$ cat src/rtl/fill_readout_pkg.sv
// Shared types and word packing for the fill readout sequencer.
// Header = {tag, fill, sample count}; trailer = {tag, timeout flag, 7'b0, xor fold}.
package fill_readout_pkg;

    typedef enum logic [2:0] {
        IDLE,
        HEADER,
        CAPTURE,
        TRAILER,
        DONE
    } state_t;

    localparam logic [7:0] HDR_TAG_DEF  = 8'hA5;
    localparam logic [7:0] TRL_TAG_DEF  = 8'h5A;
    localparam int         TAG_LSB      = 24;
    localparam int         HDR_FILL_LSB = 16;
    localparam int         TRL_TMO_BIT  = 23;

    function automatic logic [31:0] pack_hdr(input logic [7:0]  tag,
                                             input logic [7:0]  fill,
                                             input logic [15:0] nsamp);
        logic [31:0] w;
        w                       = '0;
        w[TAG_LSB +: 8]         = tag;
        w[HDR_FILL_LSB +: 8]    = fill;
        w[15:0]                 = nsamp;
        return w;
    endfunction

    function automatic logic [31:0] pack_trl(input logic [7:0]  tag,
                                             input logic        tmo,
                                             input logic [15:0] fold);
        logic [31:0] w;
        w                 = '0;
        w[TAG_LSB +: 8]   = tag;
        w[TRL_TMO_BIT]    = tmo;
        w[15:0]           = fold;
        return w;
    endfunction

endpackage

$ cat src/rtl/fill_readout_sequencer_xor_fold_accum.sv
// 32-bit running XOR of accepted samples, folded to 16 bits; clear wins over enable.
// Fold is combinational from the accumulator, valid the cycle after the last enable.
module xor_fold_accum (
    input  logic        clk,
    input  logic        reset,
    input  logic        clr,
    input  logic        en,
    input  logic [31:0] din,
    output logic [15:0] fold
);

    logic [31:0] acc;

    always_ff @(posedge clk or posedge reset) begin
        if (reset) begin
            acc <= '0;
        end else if (clr) begin
            acc <= '0;
        end else if (en) begin
            acc <= acc ^ din;
        end
    end

    assign fold = acc[31:16] ^ acc[15:0];

endmodule

$ cat src/rtl/fill_readout_sequencer.sv
// Streams header, NUM_SAMPLES pass-through samples and trailer per go edge; header one cycle after go.
// Header/trailer held until outReady; samples pass straight through with sampleReady = outReady.
module fill_readout_sequencer
    import fill_readout_pkg::*;
#(
    parameter int         NUM_SAMPLES = 1024,
    parameter int         TIMEOUT_CYC = 4096,
    parameter logic [7:0] HDR_TAG     = HDR_TAG_DEF,
    parameter logic [7:0] TRL_TAG     = TRL_TAG_DEF
) (
    input  logic        clk,
    input  logic        reset,
    input  logic        go,
    input  logic [7:0]  fillNum,
    output logic        done,
    output logic        busy,
    input  logic [31:0] sampleData,
    input  logic        sampleValid,
    output logic        sampleReady,
    output logic [31:0] outData,
    output logic        outValid,
    input  logic        outReady,
    output logic        missedGo,
    output logic        timedOut
);

    localparam int              TW       = $clog2(TIMEOUT_CYC + 1);
    localparam logic [15:0]     NS16     = 16'(NUM_SAMPLES);
    localparam logic [15:0]     LAST_IDX = 16'(NUM_SAMPLES - 1);
    localparam logic [TW-1:0]   TMO_LAST = TW'(TIMEOUT_CYC - 1);

    state_t         state, state_nxt;
    logic           go_prev;
    logic           go_rise;
    logic           start;
    logic           xfer;
    logic           tmo_hit;
    logic [7:0]     fill;
    logic [15:0]    count;
    logic [TW-1:0]  tmo_cnt;
    logic           tmo;
    logic [15:0]    fold;

    assign go_rise  = go & ~go_prev;
    assign start    = (state == IDLE) && go_rise;
    assign xfer     = (state == CAPTURE) && sampleValid && outReady;
    // A starved cycle can never also be a transfer, so a transfer always beats the limit.
    assign tmo_hit  = (state == CAPTURE) && !sampleValid && (tmo_cnt == TMO_LAST);
    assign busy     = (state != IDLE);
    assign missedGo = go_rise && (state != IDLE);

    always_ff @(posedge clk or posedge reset) begin
        if (reset) begin
            state    <= IDLE;
            go_prev  <= 1'b0;
            fill     <= '0;
            count    <= '0;
            tmo_cnt  <= '0;
            tmo      <= 1'b0;
            timedOut <= 1'b0;
        end else begin
            state    <= state_nxt;
            go_prev  <= go;
            timedOut <= tmo_hit;
            if (start) begin
                fill    <= fillNum;
                count   <= '0;
                tmo_cnt <= '0;
                tmo     <= 1'b0;
            end else if (xfer) begin
                count   <= count + 16'd1;
                tmo_cnt <= '0;
            end else if ((state == CAPTURE) && !sampleValid) begin
                tmo_cnt <= tmo_cnt + TW'(1);
                if (tmo_hit) begin
                    tmo <= 1'b1;
                end
            end
        end
    end

    always_comb begin
        state_nxt   = state;
        outValid    = 1'b0;
        outData     = '0;
        sampleReady = 1'b0;
        done        = 1'b0;
        case (state)
            IDLE: begin
                if (go_rise) state_nxt = HEADER;
            end
            HEADER: begin
                outValid = 1'b1;
                outData  = pack_hdr(HDR_TAG, fill, NS16);
                if (outReady) state_nxt = CAPTURE;
            end
            CAPTURE: begin
                outValid    = sampleValid;
                outData     = sampleData;
                sampleReady = outReady;
                if ((xfer && (count == LAST_IDX)) || tmo_hit) state_nxt = TRAILER;
            end
            TRAILER: begin
                outValid = 1'b1;
                outData  = pack_trl(TRL_TAG, tmo, fold);
                if (outReady) state_nxt = DONE;
            end
            DONE: begin
                done      = 1'b1;
                state_nxt = IDLE;
            end
            default: state_nxt = IDLE;
        endcase
    end

    xor_fold_accum u_xor (
        .clk   (clk),
        .reset (reset),
        .clr   (start),
        .en    (xfer),
        .din   (sampleData),
        .fold  (fold)
    );

endmodule

$ cat config.mk
export PLATFORM = asap7
export DESIGN_NAME = fill_readout_sequencer
export DESIGN_NICKNAME = d
export VERILOG_FILES = /design/src/rtl/fill_readout_pkg.sv /design/src/rtl/fill_readout_sequencer_xor_fold_accum.sv /design/src/rtl/fill_readout_sequencer.sv
export SDC_FILE = /design/constraint.sdc
export NUM_CORES = 1
export LEC_CHECK = 0
export BUFFER_PORTS_ARGS = -buffer_cell BUFx2_ASAP7_75t_R
export CAP_MARGIN = 20
export CORE_MARGIN = 1.5
export CORE_UTILIZATION = 40
export CORNER = WC
export CTS_CLUSTER_DIAMETER = 10
export CTS_CLUSTER_SIZE = 16
export DETAILED_ROUTE_END_ITERATION = 8
export GPL_TIMING_DRIVEN = 0
export PLACE_DENSITY = 0.64
export SETUP_SLACK_MARGIN = 20.0
export SLEW_MARGIN = 10
export SYNTH_ARGS = -nofsm -noshare
export SYNTH_HDL_FRONTEND = slang
export SYNTH_SLANG_ARGS = --single-unit
export TNS_END_PERCENT = 100
$ cat constraint.sdc
# times in ps, capacitances in fF
create_clock -name clk -period 1260 [get_ports clk]
set_input_delay 126 -clock clk [delete_from_list [all_inputs] [get_ports clk]]
set_output_delay 126 -clock clk [all_outputs]
set_load 10 [all_outputs]
==> flow_summary_export.csv, run 1 <==
group,metric,value,unit
outcome,outcome,"completed",
worst_setup_path,critPathMaxFanout,10,
clock_network,cts-root-buf,"BUFx4",
yosys,synth-async-reset-ratio,100.0,%
yosys,synth-seq-cells,75,
worst_setup_path,worst_r2r_path_depth,7,
yosys,synth_warnings,1,
clock_network,cts_tree,"built",
cells_and_area,area_growth,22.88,%
worst_setup_path,cpPeakStageDelay,128,ps
sta,whs,40.93,ps
cells_and_area,fill_cells,828,
sta,fin_crit,636.8,ps
grt,grt_pass1_vias,4426,
clock_network,clock_sinks,75,
yosys,synth_area,63.26,um^2
worst_setup_path,arrival,511,ps
sta,setup_violations,0,
grt,grt_usage,7.357,%
die,fp-row-count,46,
cells_and_area,n_antenna_cell,0,
job,maxCapViolCount,0,
placement,dp_hpwl,1092,um
grt,grt_first_pass_wirelength,2278,um
sta,skew,6.590,ps
routing,num_vias,4669,
sta,max_clock_freq,1.570,GHz
worst_setup_path,crit_path_start_kind,"flip-flop",
hold_path,min_to,"go_prev",
routing,ant_nets,0,
sta,min_period_over_period,50.54,%
die,pin_count,83,
power_and_ir_drop,p_leak,812.3,nW
cells_and_area,fin_nets,631,
sta,drv_slew,0,
routing,dr.first_iter.drc_count,99,
power_and_ir_drop,p_per_area,3674,mW/mm^2
cells_and_area,fin_cells,683,
cells_and_area,multi_input_area,31.14,um^2
grt,grt_start_max_net_pins,35,
yosys,synth_seq_area_share,44.94,%
clock_network,h-tree-depth,3,
clock_network,clk_path_buf_depth,2,
routing,drt-total-wl,1455,um
worst_setup_path,r2r-start,"state[0]",
yosys,synth.distinct_cells,33,
sta,finalHoldViolCount,0,
clock_network,post-cts-setup-buffers,0,
worst_setup_path,r2r_setup_slack,766,ps
worst_setup_path,critPathRequiredTime,1134,ps
sta,worst_slew_pin_slew,137.9,ps
cells_and_area,layout-drive-gt1-share,41.29,%
cells_and_area,seq_area,28.43,um^2
yosys,yosysTopAreaCell,"DFFASRHQNx1",
yosys,synth_cells,417,
clock_network,cts_resized,0,
placement,dp_cells,667,
worst_setup_path,path_class,"flip-flop to output port",
routing,wl_per_cell,2.130,um
die,dieArea,242.6,um^2
yosys,syn_avg_cell_area,0.1517,um^2
die,die-height,15.58,um
sta,timing.slew.headroom,56.91,%
worst_setup_path,end_kind,"output port",
routing,drc,0,
hold_path,min_path_cells,1,
die,core,155.6,um^2
placement,pre_cts_ws,729.5,ps
clock_network,cts_buffers,9,
die,start_util,40.66,%
yosys,synth_top_area_share,44.94,%
routing,via_per_inst,6.836,
sta,tns,0,ps
power_and_ir_drop,vdd_drop_max,0.9408,mV
hold_path,worstHoldPathType,"primary input to flip-flop",
clock_network,clock_latency,93,ps
clock_network,hold_buffers,0,
worst_setup_path,path_cells,"INVx1, AND3x1, BUFx2, AO22x1, BUFx2",
worst_setup_path,critical-path-slowest-cell,"DFFASRHQNx1",
routing,firstDrtPassIters,2,
die,die_x,15.58,um
yosys,ys.flop_type,"DFFASRHQNx1",
grt,grt_overflow_total,0,
placement,numPortBuffers,82,
placement,gp_congestion,0.5369,
hold_path,worstHoldStart,"go",
worst_setup_path,r2r_end,"count[14]",
sta,setup_ws,623.2,ps
clock_network,clkTransAtPathRegs,35,ps
worst_setup_path,cp_common_cell,"BUFx2",
yosys,synth_area_leaders,"DFFASRHQNx1 (45%), AND3x1 (7.7%), OA21x2 (7.3%), XOR2x2 (6.3%), AOI21x1 (5.9%)",
sta,rsz0062_at_grt,"no",
==> worst max-delay path, delay by kind of cell (launching register included) <==
kind,cells,cell delay (ps)
buffers and inverters,3,183
flip-flops,1,128
AND/OR/NAND/NOR,1,58
AO/OA/AOI/OAI,1,46
==> cells by family (layout without fill, tap and decap cells) <==
kind of cell	Yosys count	after routing	share of synthesized area, %
XOR/XNOR	28	28	7.098
AO/OA/AOI/OAI	126	126	22.26
other	1	75	0.06914
AND/OR/NAND/NOR	133	133	19.87
buffers and inverters	54	154	5.762
flip-flops	75	75	44.94
==> registers in the layout, indices dropped and copies added, names as in the netlist <==
register   flops
count         16
state          3
timedOut       1
u_xor.acc     32
tmo            1
tmo_cnt       13
go_prev        1
fill           8
==> layer usage <==
metal / vias to the layer above / track usage, % / wire length (um)
M6: 0 / 0 / 0
M5: 0 / 3.221 / 75
M7: - / 0 / 0
M2: 2639 / 16.47 / 556
M1: 1741 / - / -
M4: 63 / 1.844 / 112
M3: 226 / 14.44 / 709
==> Yosys cell counts (all sizes together), types with 9 or more instances <==
cell type and count:
DFFASRHQN 75, AND3 57, OA21 45, AOI21 32, BUF 29, INV 25, XOR2 25, AO22 23
AND2 15, OR4 15, AO21 14, OR2 12, OR3 9
==> power by group <==
part,total [mW],internal (mW),leakage [nW],switching [mW]
clock network,0.0395,0.0212,32.8,0.0183
logic,0.159,0.0661,626,0.0924
registers,0.0870,0.0691,154,0.0177
==> worst max path at each step <==
stage | endpoint | start | slack (ps) | cells past startpoint
floorplan | outData[0] | state[0] | 773 | 4
global placement | u_xor.acc[0] | reset | 650 | 2
detailed placement | outData[22] | state[0] | 730 | 5
CTS | outData[22] | state[0] | 620 | 5
global route | outData[5] | state[0] | 604 | 5
finish | outData[15] | state[0] | 623 | 5
==> cells in the final DEF (no fill, tap or decap), drive strengths merged, types with 23 or more instances in the layout <==
cell / n
AOI21: 32
AND3: 57
AO22: 23
INV: 25
XOR2: 25
TIEHI: 75
OA21: 45
BUF: 129
DFFASRHQN: 75
==> final cells by class <==
cell class,instances,area share (%)
multi-input combinational,287,40.06
sequential,75,36.57
timing repair buffer,84,8.515
tie,75,4.220
tap,92,3.451
buffer,29,3.245
clock buffer,16,2.438
inverter,25,1.500
==> metrics by stage <==
stage,utilization [%],area [um^2],power [mW]
after floorplan,-,66.50,0.2174
after detailed placement,48.74,75.85,0.2473
after CTS,49.96,77.74,0.2866
final,49.96,77.74,0.2856
after global placement,48.30,75.16,0.2452
after global routing,49.96,77.74,0.2958
Power figures use the tool's default switching activity.
==> run 2: changes to the inputs <==
Clock period 1260 ps to 590 ps, I/O delays scaled along.
==> run 2 against run 1 <==
Effect of this change: hold slack got worse by 29 ps; clock skew about the same; register-to-register slack got worse by 660 ps; wire length unchanged; largest power group unchanged.
==> flow_summary_export.csv, run 2 (synthesis results as in run 1) <==
group,metric,value,unit
outcome,outcome,"completed",
routing,via_per_inst,6.888,
clock_network,clock_latency,93,ps
routing,drc,0,
clock_network,cts_tree,"built",
worst_setup_path,cpPeakStageDelay,131,ps
sta,drv_slew,0,
worst_setup_path,arrival,485,ps
grt,grt_pass1_vias,4444,
cells_and_area,final_common_cell,"BUFx2",
worst_setup_path,critPathMaxFanout,10,
grt,grt_usage,7.340,%
worst_setup_path,critical-path-slowest-cell,"DFFASRHQNx1",
worst_setup_path,critPathRequiredTime,531,ps
sta,setup_ws,45.72,ps
worst_setup_path,cp_common_cell,"BUFx2",
grt,grt_overflow_total,0,
sta,tns,0,ps
cells_and_area,fin_util,50.29,%
placement,pre_cts_ws,104.9,ps
die,start_util,40.66,%
grt,grt_start_max_net_pins,35,
cells_and_area,layout-drive-gt1-share,42.04,%
sta,skew,6.577,ps
sta,timing.slew.headroom,57.07,%
cells_and_area,largest_register_ffs,32,
sta,min_period_over_period,92.25,%
cells_and_area,final_cell_mix,"BUFx2 (102), DFFASRHQNx1 (75), TIEHIx1 (75), AND3x1 (56), OA21x2 (45)",
power_and_ir_drop,p_leak,821.5,nW
clock_network,cts-root-buf,"BUFx4",
die,pin_count,83,
routing,num_vias,4746,
routing,wl_per_cell,2.112,um
routing,dr.first_iter.drc_count,106,
cells_and_area,fin_nets,637,
routing,drt-total-wl,1455,um
power_and_ir_drop,vdd_drop_max,2.038,mV
sta,fin_crit,544.3,ps
sta,rsz0062_at_grt,"yes",
routing,ant_nets,0,
sta,finalHoldViolCount,0,
hold_path,worstHoldPathType,"primary input to flip-flop",
cells_and_area,top_regs,"u_xor.acc x32, count x16, tmo_cnt x13",
worst_setup_path,path_class,"flip-flop to output port",
placement,placed_area,75.85,um^2
die,fp-row-count,46,
worst_setup_path,end_kind,"output port",
die,die-height,15.58,um
die,die_x,15.58,um
worst_setup_path,path_buf_inv,3,
clock_network,clkTransAtPathRegs,35,ps
die,dieArea,242.6,um^2
die,core,155.6,um^2
placement,gp_congestion,0.5369,
placement,dp_hpwl,1092,um
routing,firstDrtPassIters,2,
sta,worst_slew_pin_slew,137.4,ps
power_and_ir_drop,p_per_area,7804,mW/mm^2
sta,max_clock_freq,1.837,GHz
cells_and_area,top_register,"u_xor.acc",
sta,setup_violations,0,
worst_setup_path,path_cells,"INVx2, AND3x1, BUFx2, AO22x1, BUFx2",
clock_network,clk_path_buf_depth,2,
clock_network,clock_sinks,75,
grt,grt_first_pass_wirelength,2276,um
cells_and_area,stdcell_area,78.25,um^2
job,maxCapViolCount,0,
worst_setup_path,critPathTopFamily,"buffers and inverters",
clock_network,post-cts-setup-buffers,0,
worst_setup_path,crit_path_start_kind,"flip-flop",
clock_network,cts_buffers,9,
placement,numPortBuffers,82,
cells_and_area,area_growth,23.69,%
clock_network,h-tree-depth,3,
cells_and_area,n_antenna_cell,0,
==> run 2: stage by stage <==
step | total power, mW | instances | hold WS, ps
2_1_floorplan | 0.4634 | 491 | 40.14
3_3_place_gp | 0.5227 | 665 | 73.76
3_5_place_dp | 0.5273 | 667 | 74.27
4_1_cts | 0.6117 | 687 | 0.1043
5_1_grt | 0.6322 | 689 | 4.673
6_report | 0.6107 | 689 | 12.32
==> run 2: per-layer routing <==
metal	vias to the layer above	track usage (%)	wire, um
M4	65	1.828	112
M7	-	0	0
M2	2694	16.47	558
M3	234	14.38	709
M1	1753	-	-
M5	0	3.221	75
M6	0	0	0
==> run 2: worst min-delay path, cell delays in order <==
cell and delay (ps):
BUFx2 23, AOI21x1 14, OA21x2 35
==> run 2: where the power goes <==
part	leakage, nW	internal [mW]	total [mW]	switching [mW]
clock network	32.8	0.0452	0.0842	0.0390
logic	635	0.143	0.341	0.198
registers	154	0.148	0.186	0.0380
==> run 2: final timing paths <==
check,slack [ps],to,cells past startpoint,start
hold reg to reg,104,count[1],2,count[1]
max in group asynchronous,460,fill[5],5,reset
setup reg to reg,109,u_xor.acc[15],5,state[0]
hold / removal,12,u_xor.acc[1],3,sampleData[1]
setup / recovery,46,outData[6],5,state[0]
min in group asynchronous,32,fill[7],4,reset
==> run 2: layout make-up <==
class / instances / area [um^2]
fill: 830 / 77.35
multi-input combinational: 287 / 31.14
sequential: 75 / 28.43
timing repair buffer: 90 / 7.115
tie: 75 / 3.281
tap: 92 / 2.683
buffer: 29 / 2.522
clock buffer: 16 / 1.895
inverter: 25 / 1.181
==> run 2: timing repair <==
action | CTS | global route
hold endpoints to repair | 18 | 6
hold buffers | 4 | 2
endpoints found under the setup margin | 2 | 5
resized for setup | 1 | 4
==> run 3: changes to the inputs <==
Settings changed: BUFFER_PORTS_ARGS -buffer_cell BUFx2_ASAP7_75t_R to -buffer_cell BUFx4_ASAP7_75t_R.
==> run 3 against run 2 <==
Effect of this change: via count hardly changed; first-iteration DRC count shrank 39%; largest cell class unchanged; sequential power barely moved; total power rose by 2.1%.
==> flow_summary_export.csv, run 3 (synthesis results as in run 1) <==
group,metric,value,unit
die,start_util,40.66,%
outcome,outcome,"completed",
routing,firstDrtPassIters,3,
power_and_ir_drop,p_int,0.3469,mW
worst_setup_path,end_kind,"output port",
sta,finalHoldViolCount,0,
clock_network,post-cts-setup-buffers,0,
cells_and_area,fin_cells,686,
routing,via_per_inst,6.914,
cells_and_area,layout-drive-gt1-share,41.75,%
sta,tns,0,ps
cells_and_area,final_common_cell,"BUFx4",
routing,wl_per_cell,2.160,um
worst_setup_path,critical-path-slowest-cell,"DFFASRHQNx1",
die,core,155.6,um^2
power_and_ir_drop,p_leak,888.8,nW
placement,dp_hpwl,1105,um
worst_setup_path,path_cells,"BUFx3, INVx2, AND3x2, BUFx2, AO22x1, BUFx4",
hold_path,worstHoldPathType,"primary input to flip-flop",
job,maxCapViolCount,0,
sta,setup_violations,0,
grt,grt_overflow_total,0,
power_and_ir_drop,seq_power_share,29.7,%
placement,numPortBuffers,82,
sta,rsz0062_at_grt,"no",
worst_setup_path,crit_path_start_kind,"flip-flop",
clock_network,clock_latency,93,ps
sta,fin_crit,538.0,ps
power_and_ir_drop,p_clk_share,12.6,%
clock_network,cts_buffers,9,
sta,min_period_over_period,91.18,%
die,die-height,15.58,um
die,pin_count,83,
power_and_ir_drop,pwr-share-comb,57.6,%
routing,num_vias,4743,
die,die_x,15.58,um
clock_network,clk_path_buf_depth,2,
power_and_ir_drop,switchingPower,0.2754,mW
power_and_ir_drop,switching_share,44.19,%
routing,dr.first_iter.drc_count,65,
cells_and_area,top_register,"u_xor.acc",
cells_and_area,multi_input_area,31.14,um^2
grt,grt_pass1_vias,4417,
cells_and_area,fill_cells,825,
clock_network,clock_sinks,75,
cells_and_area,final_cell_mix,"BUFx4 (91), DFFASRHQNx1 (75), TIEHIx1 (75), AND3x1 (56), OA21x2 (45)",
cells_and_area,n_antenna_cell,0,
cells_and_area,largest_register_ffs,32,
clock_network,h-tree-depth,3,
routing,ant_nets,0,
sta,worst_slew_pin_slew,139.1,ps
power_and_ir_drop,design_power_total,0.6232,mW
worst_setup_path,critPathMaxFanout,10,
clock_network,cts-root-buf,"BUFx4",
sta,skew,6.262,ps
worst_setup_path,arrival,479,ps
routing,drc,0,
clock_network,clkTransAtPathRegs,35,ps
worst_setup_path,path_class,"flip-flop to output port",
worst_setup_path,critPathRequiredTime,531,ps
clock_network,cts_tree,"built",
cells_and_area,top_regs,"u_xor.acc x32, count x16, tmo_cnt x13",
die,fp-row-count,46,
sta,drv_slew,0,
cells_and_area,fin_nets,634,
worst_setup_path,cpPeakStageDelay,89,ps
placement,gp_congestion,0.5416,
sta,timing.slew.headroom,56.52,%
die,dieArea,242.6,um^2
power_and_ir_drop,p_per_area,7770,mW/mm^2
grt,grt_usage,7.489,%
placement,dp_cells,667,
grt,grt_start_max_net_pins,34,
cells_and_area,seq_area,28.43,um^2
grt,grt_first_pass_wirelength,2326,um
cells_and_area,area_growth,26.78,%
routing,drt-total-wl,1482,um
power_and_ir_drop,vdd_drop_max,1.626,mV
sta,max_clock_freq,1.859,GHz
==> run 3: cell types whose count changed in the layout (fill, tap and decap cells not counted), sizes merged <==
cell  before  now
BUF      135  131
INV       25   26
==> run 3: area by class of cell <==
| cell class | instances | share of cell area (%) |
|---|---|---|
| clock inverter | 1 | 0.09089 |
| buffer | 29 | 3.145 |
| clock buffer | 15 | 2.072 |
| tie | 75 | 4.090 |
| tap | 92 | 3.345 |
| multi-input combinational | 287 | 38.83 |
| timing repair buffer | 87 | 11.51 |
| sequential | 75 | 35.45 |
| inverter | 25 | 1.472 |
==> run 3: critical path: cells and delay by family, from the launching register on <==
kind / cells / cell delay [ps]
and+or+nand+nor: 1 / 62
buffers and inverters: 4 / 183
AOI/OAI and AO/OA: 1 / 49
DFF: 1 / 89
==> run 3: metrics by stage <==
step | setup WS, ps | utilization, % | hold WS [ps] | area, um^2
final | 52.02 | 51.55 | 8.394 | 80.20
after global routing | 26.20 | 51.55 | 3.340 | 80.20
after CTS | 25.02 | 51.49 | 3.606 | 80.12
after detailed placement | 103.7 | 50.28 | 82.25 | 78.24
after global placement | 32.43 | 49.84 | 82.38 | 77.55
after floorplan | 139.8 | - | 40.14 | 66.50
==> run 3: path summary, 6_finish.rpt <==
check / startpoint / to / slack, ps / cells past startpoint
worst max-delay path: state[1] / outData[3] / 52 / 6
worst min-delay path: fillNum[7] / fill[7] / 8 / 2
worst max register to register: state[0] / u_xor.acc[8] / 109 / 5
worst min register to register: tmo_cnt[6] / tmo_cnt[6] / 103 / 2
max in group asynchronous: reset / u_xor.acc[13] / 450 / 5
min in group asynchronous: reset / fill[7] / 10 / 3
==> run 3: repair_timing <==
item,in CTS,in global routing
endpoints found under the setup margin,0,20
hold buffers,2,1
resized for setup,0,1
hold endpoints to repair,13,1
==> run 3: layer usage <==
metal / track usage (%) / vias to the layer above / routed length, um
M4: 2.116 / 64 / 131
M3: 14.66 / 294 / 716
M6: 0 / 0 / 0
M5: 2.906 / 0 / 70
M7: 0 / - / 0
M2: 16.91 / 2638 / 565
M1: - / 1747 / -
==> run 3: power by group through the flow <==
stage | clock [mW] | combinational [mW] | sequential (mW)
3_3_place_gp | 0 | 0.355 | 0.187
6_report | 0.0788 | 0.359 | 0.185
2_1_floorplan | 0 | 0.281 | 0.183
3_5_place_dp | 0 | 0.360 | 0.188
4_1_cts | 0.0796 | 0.361 | 0.185
5_1_grt | 0.0834 | 0.373 | 0.188
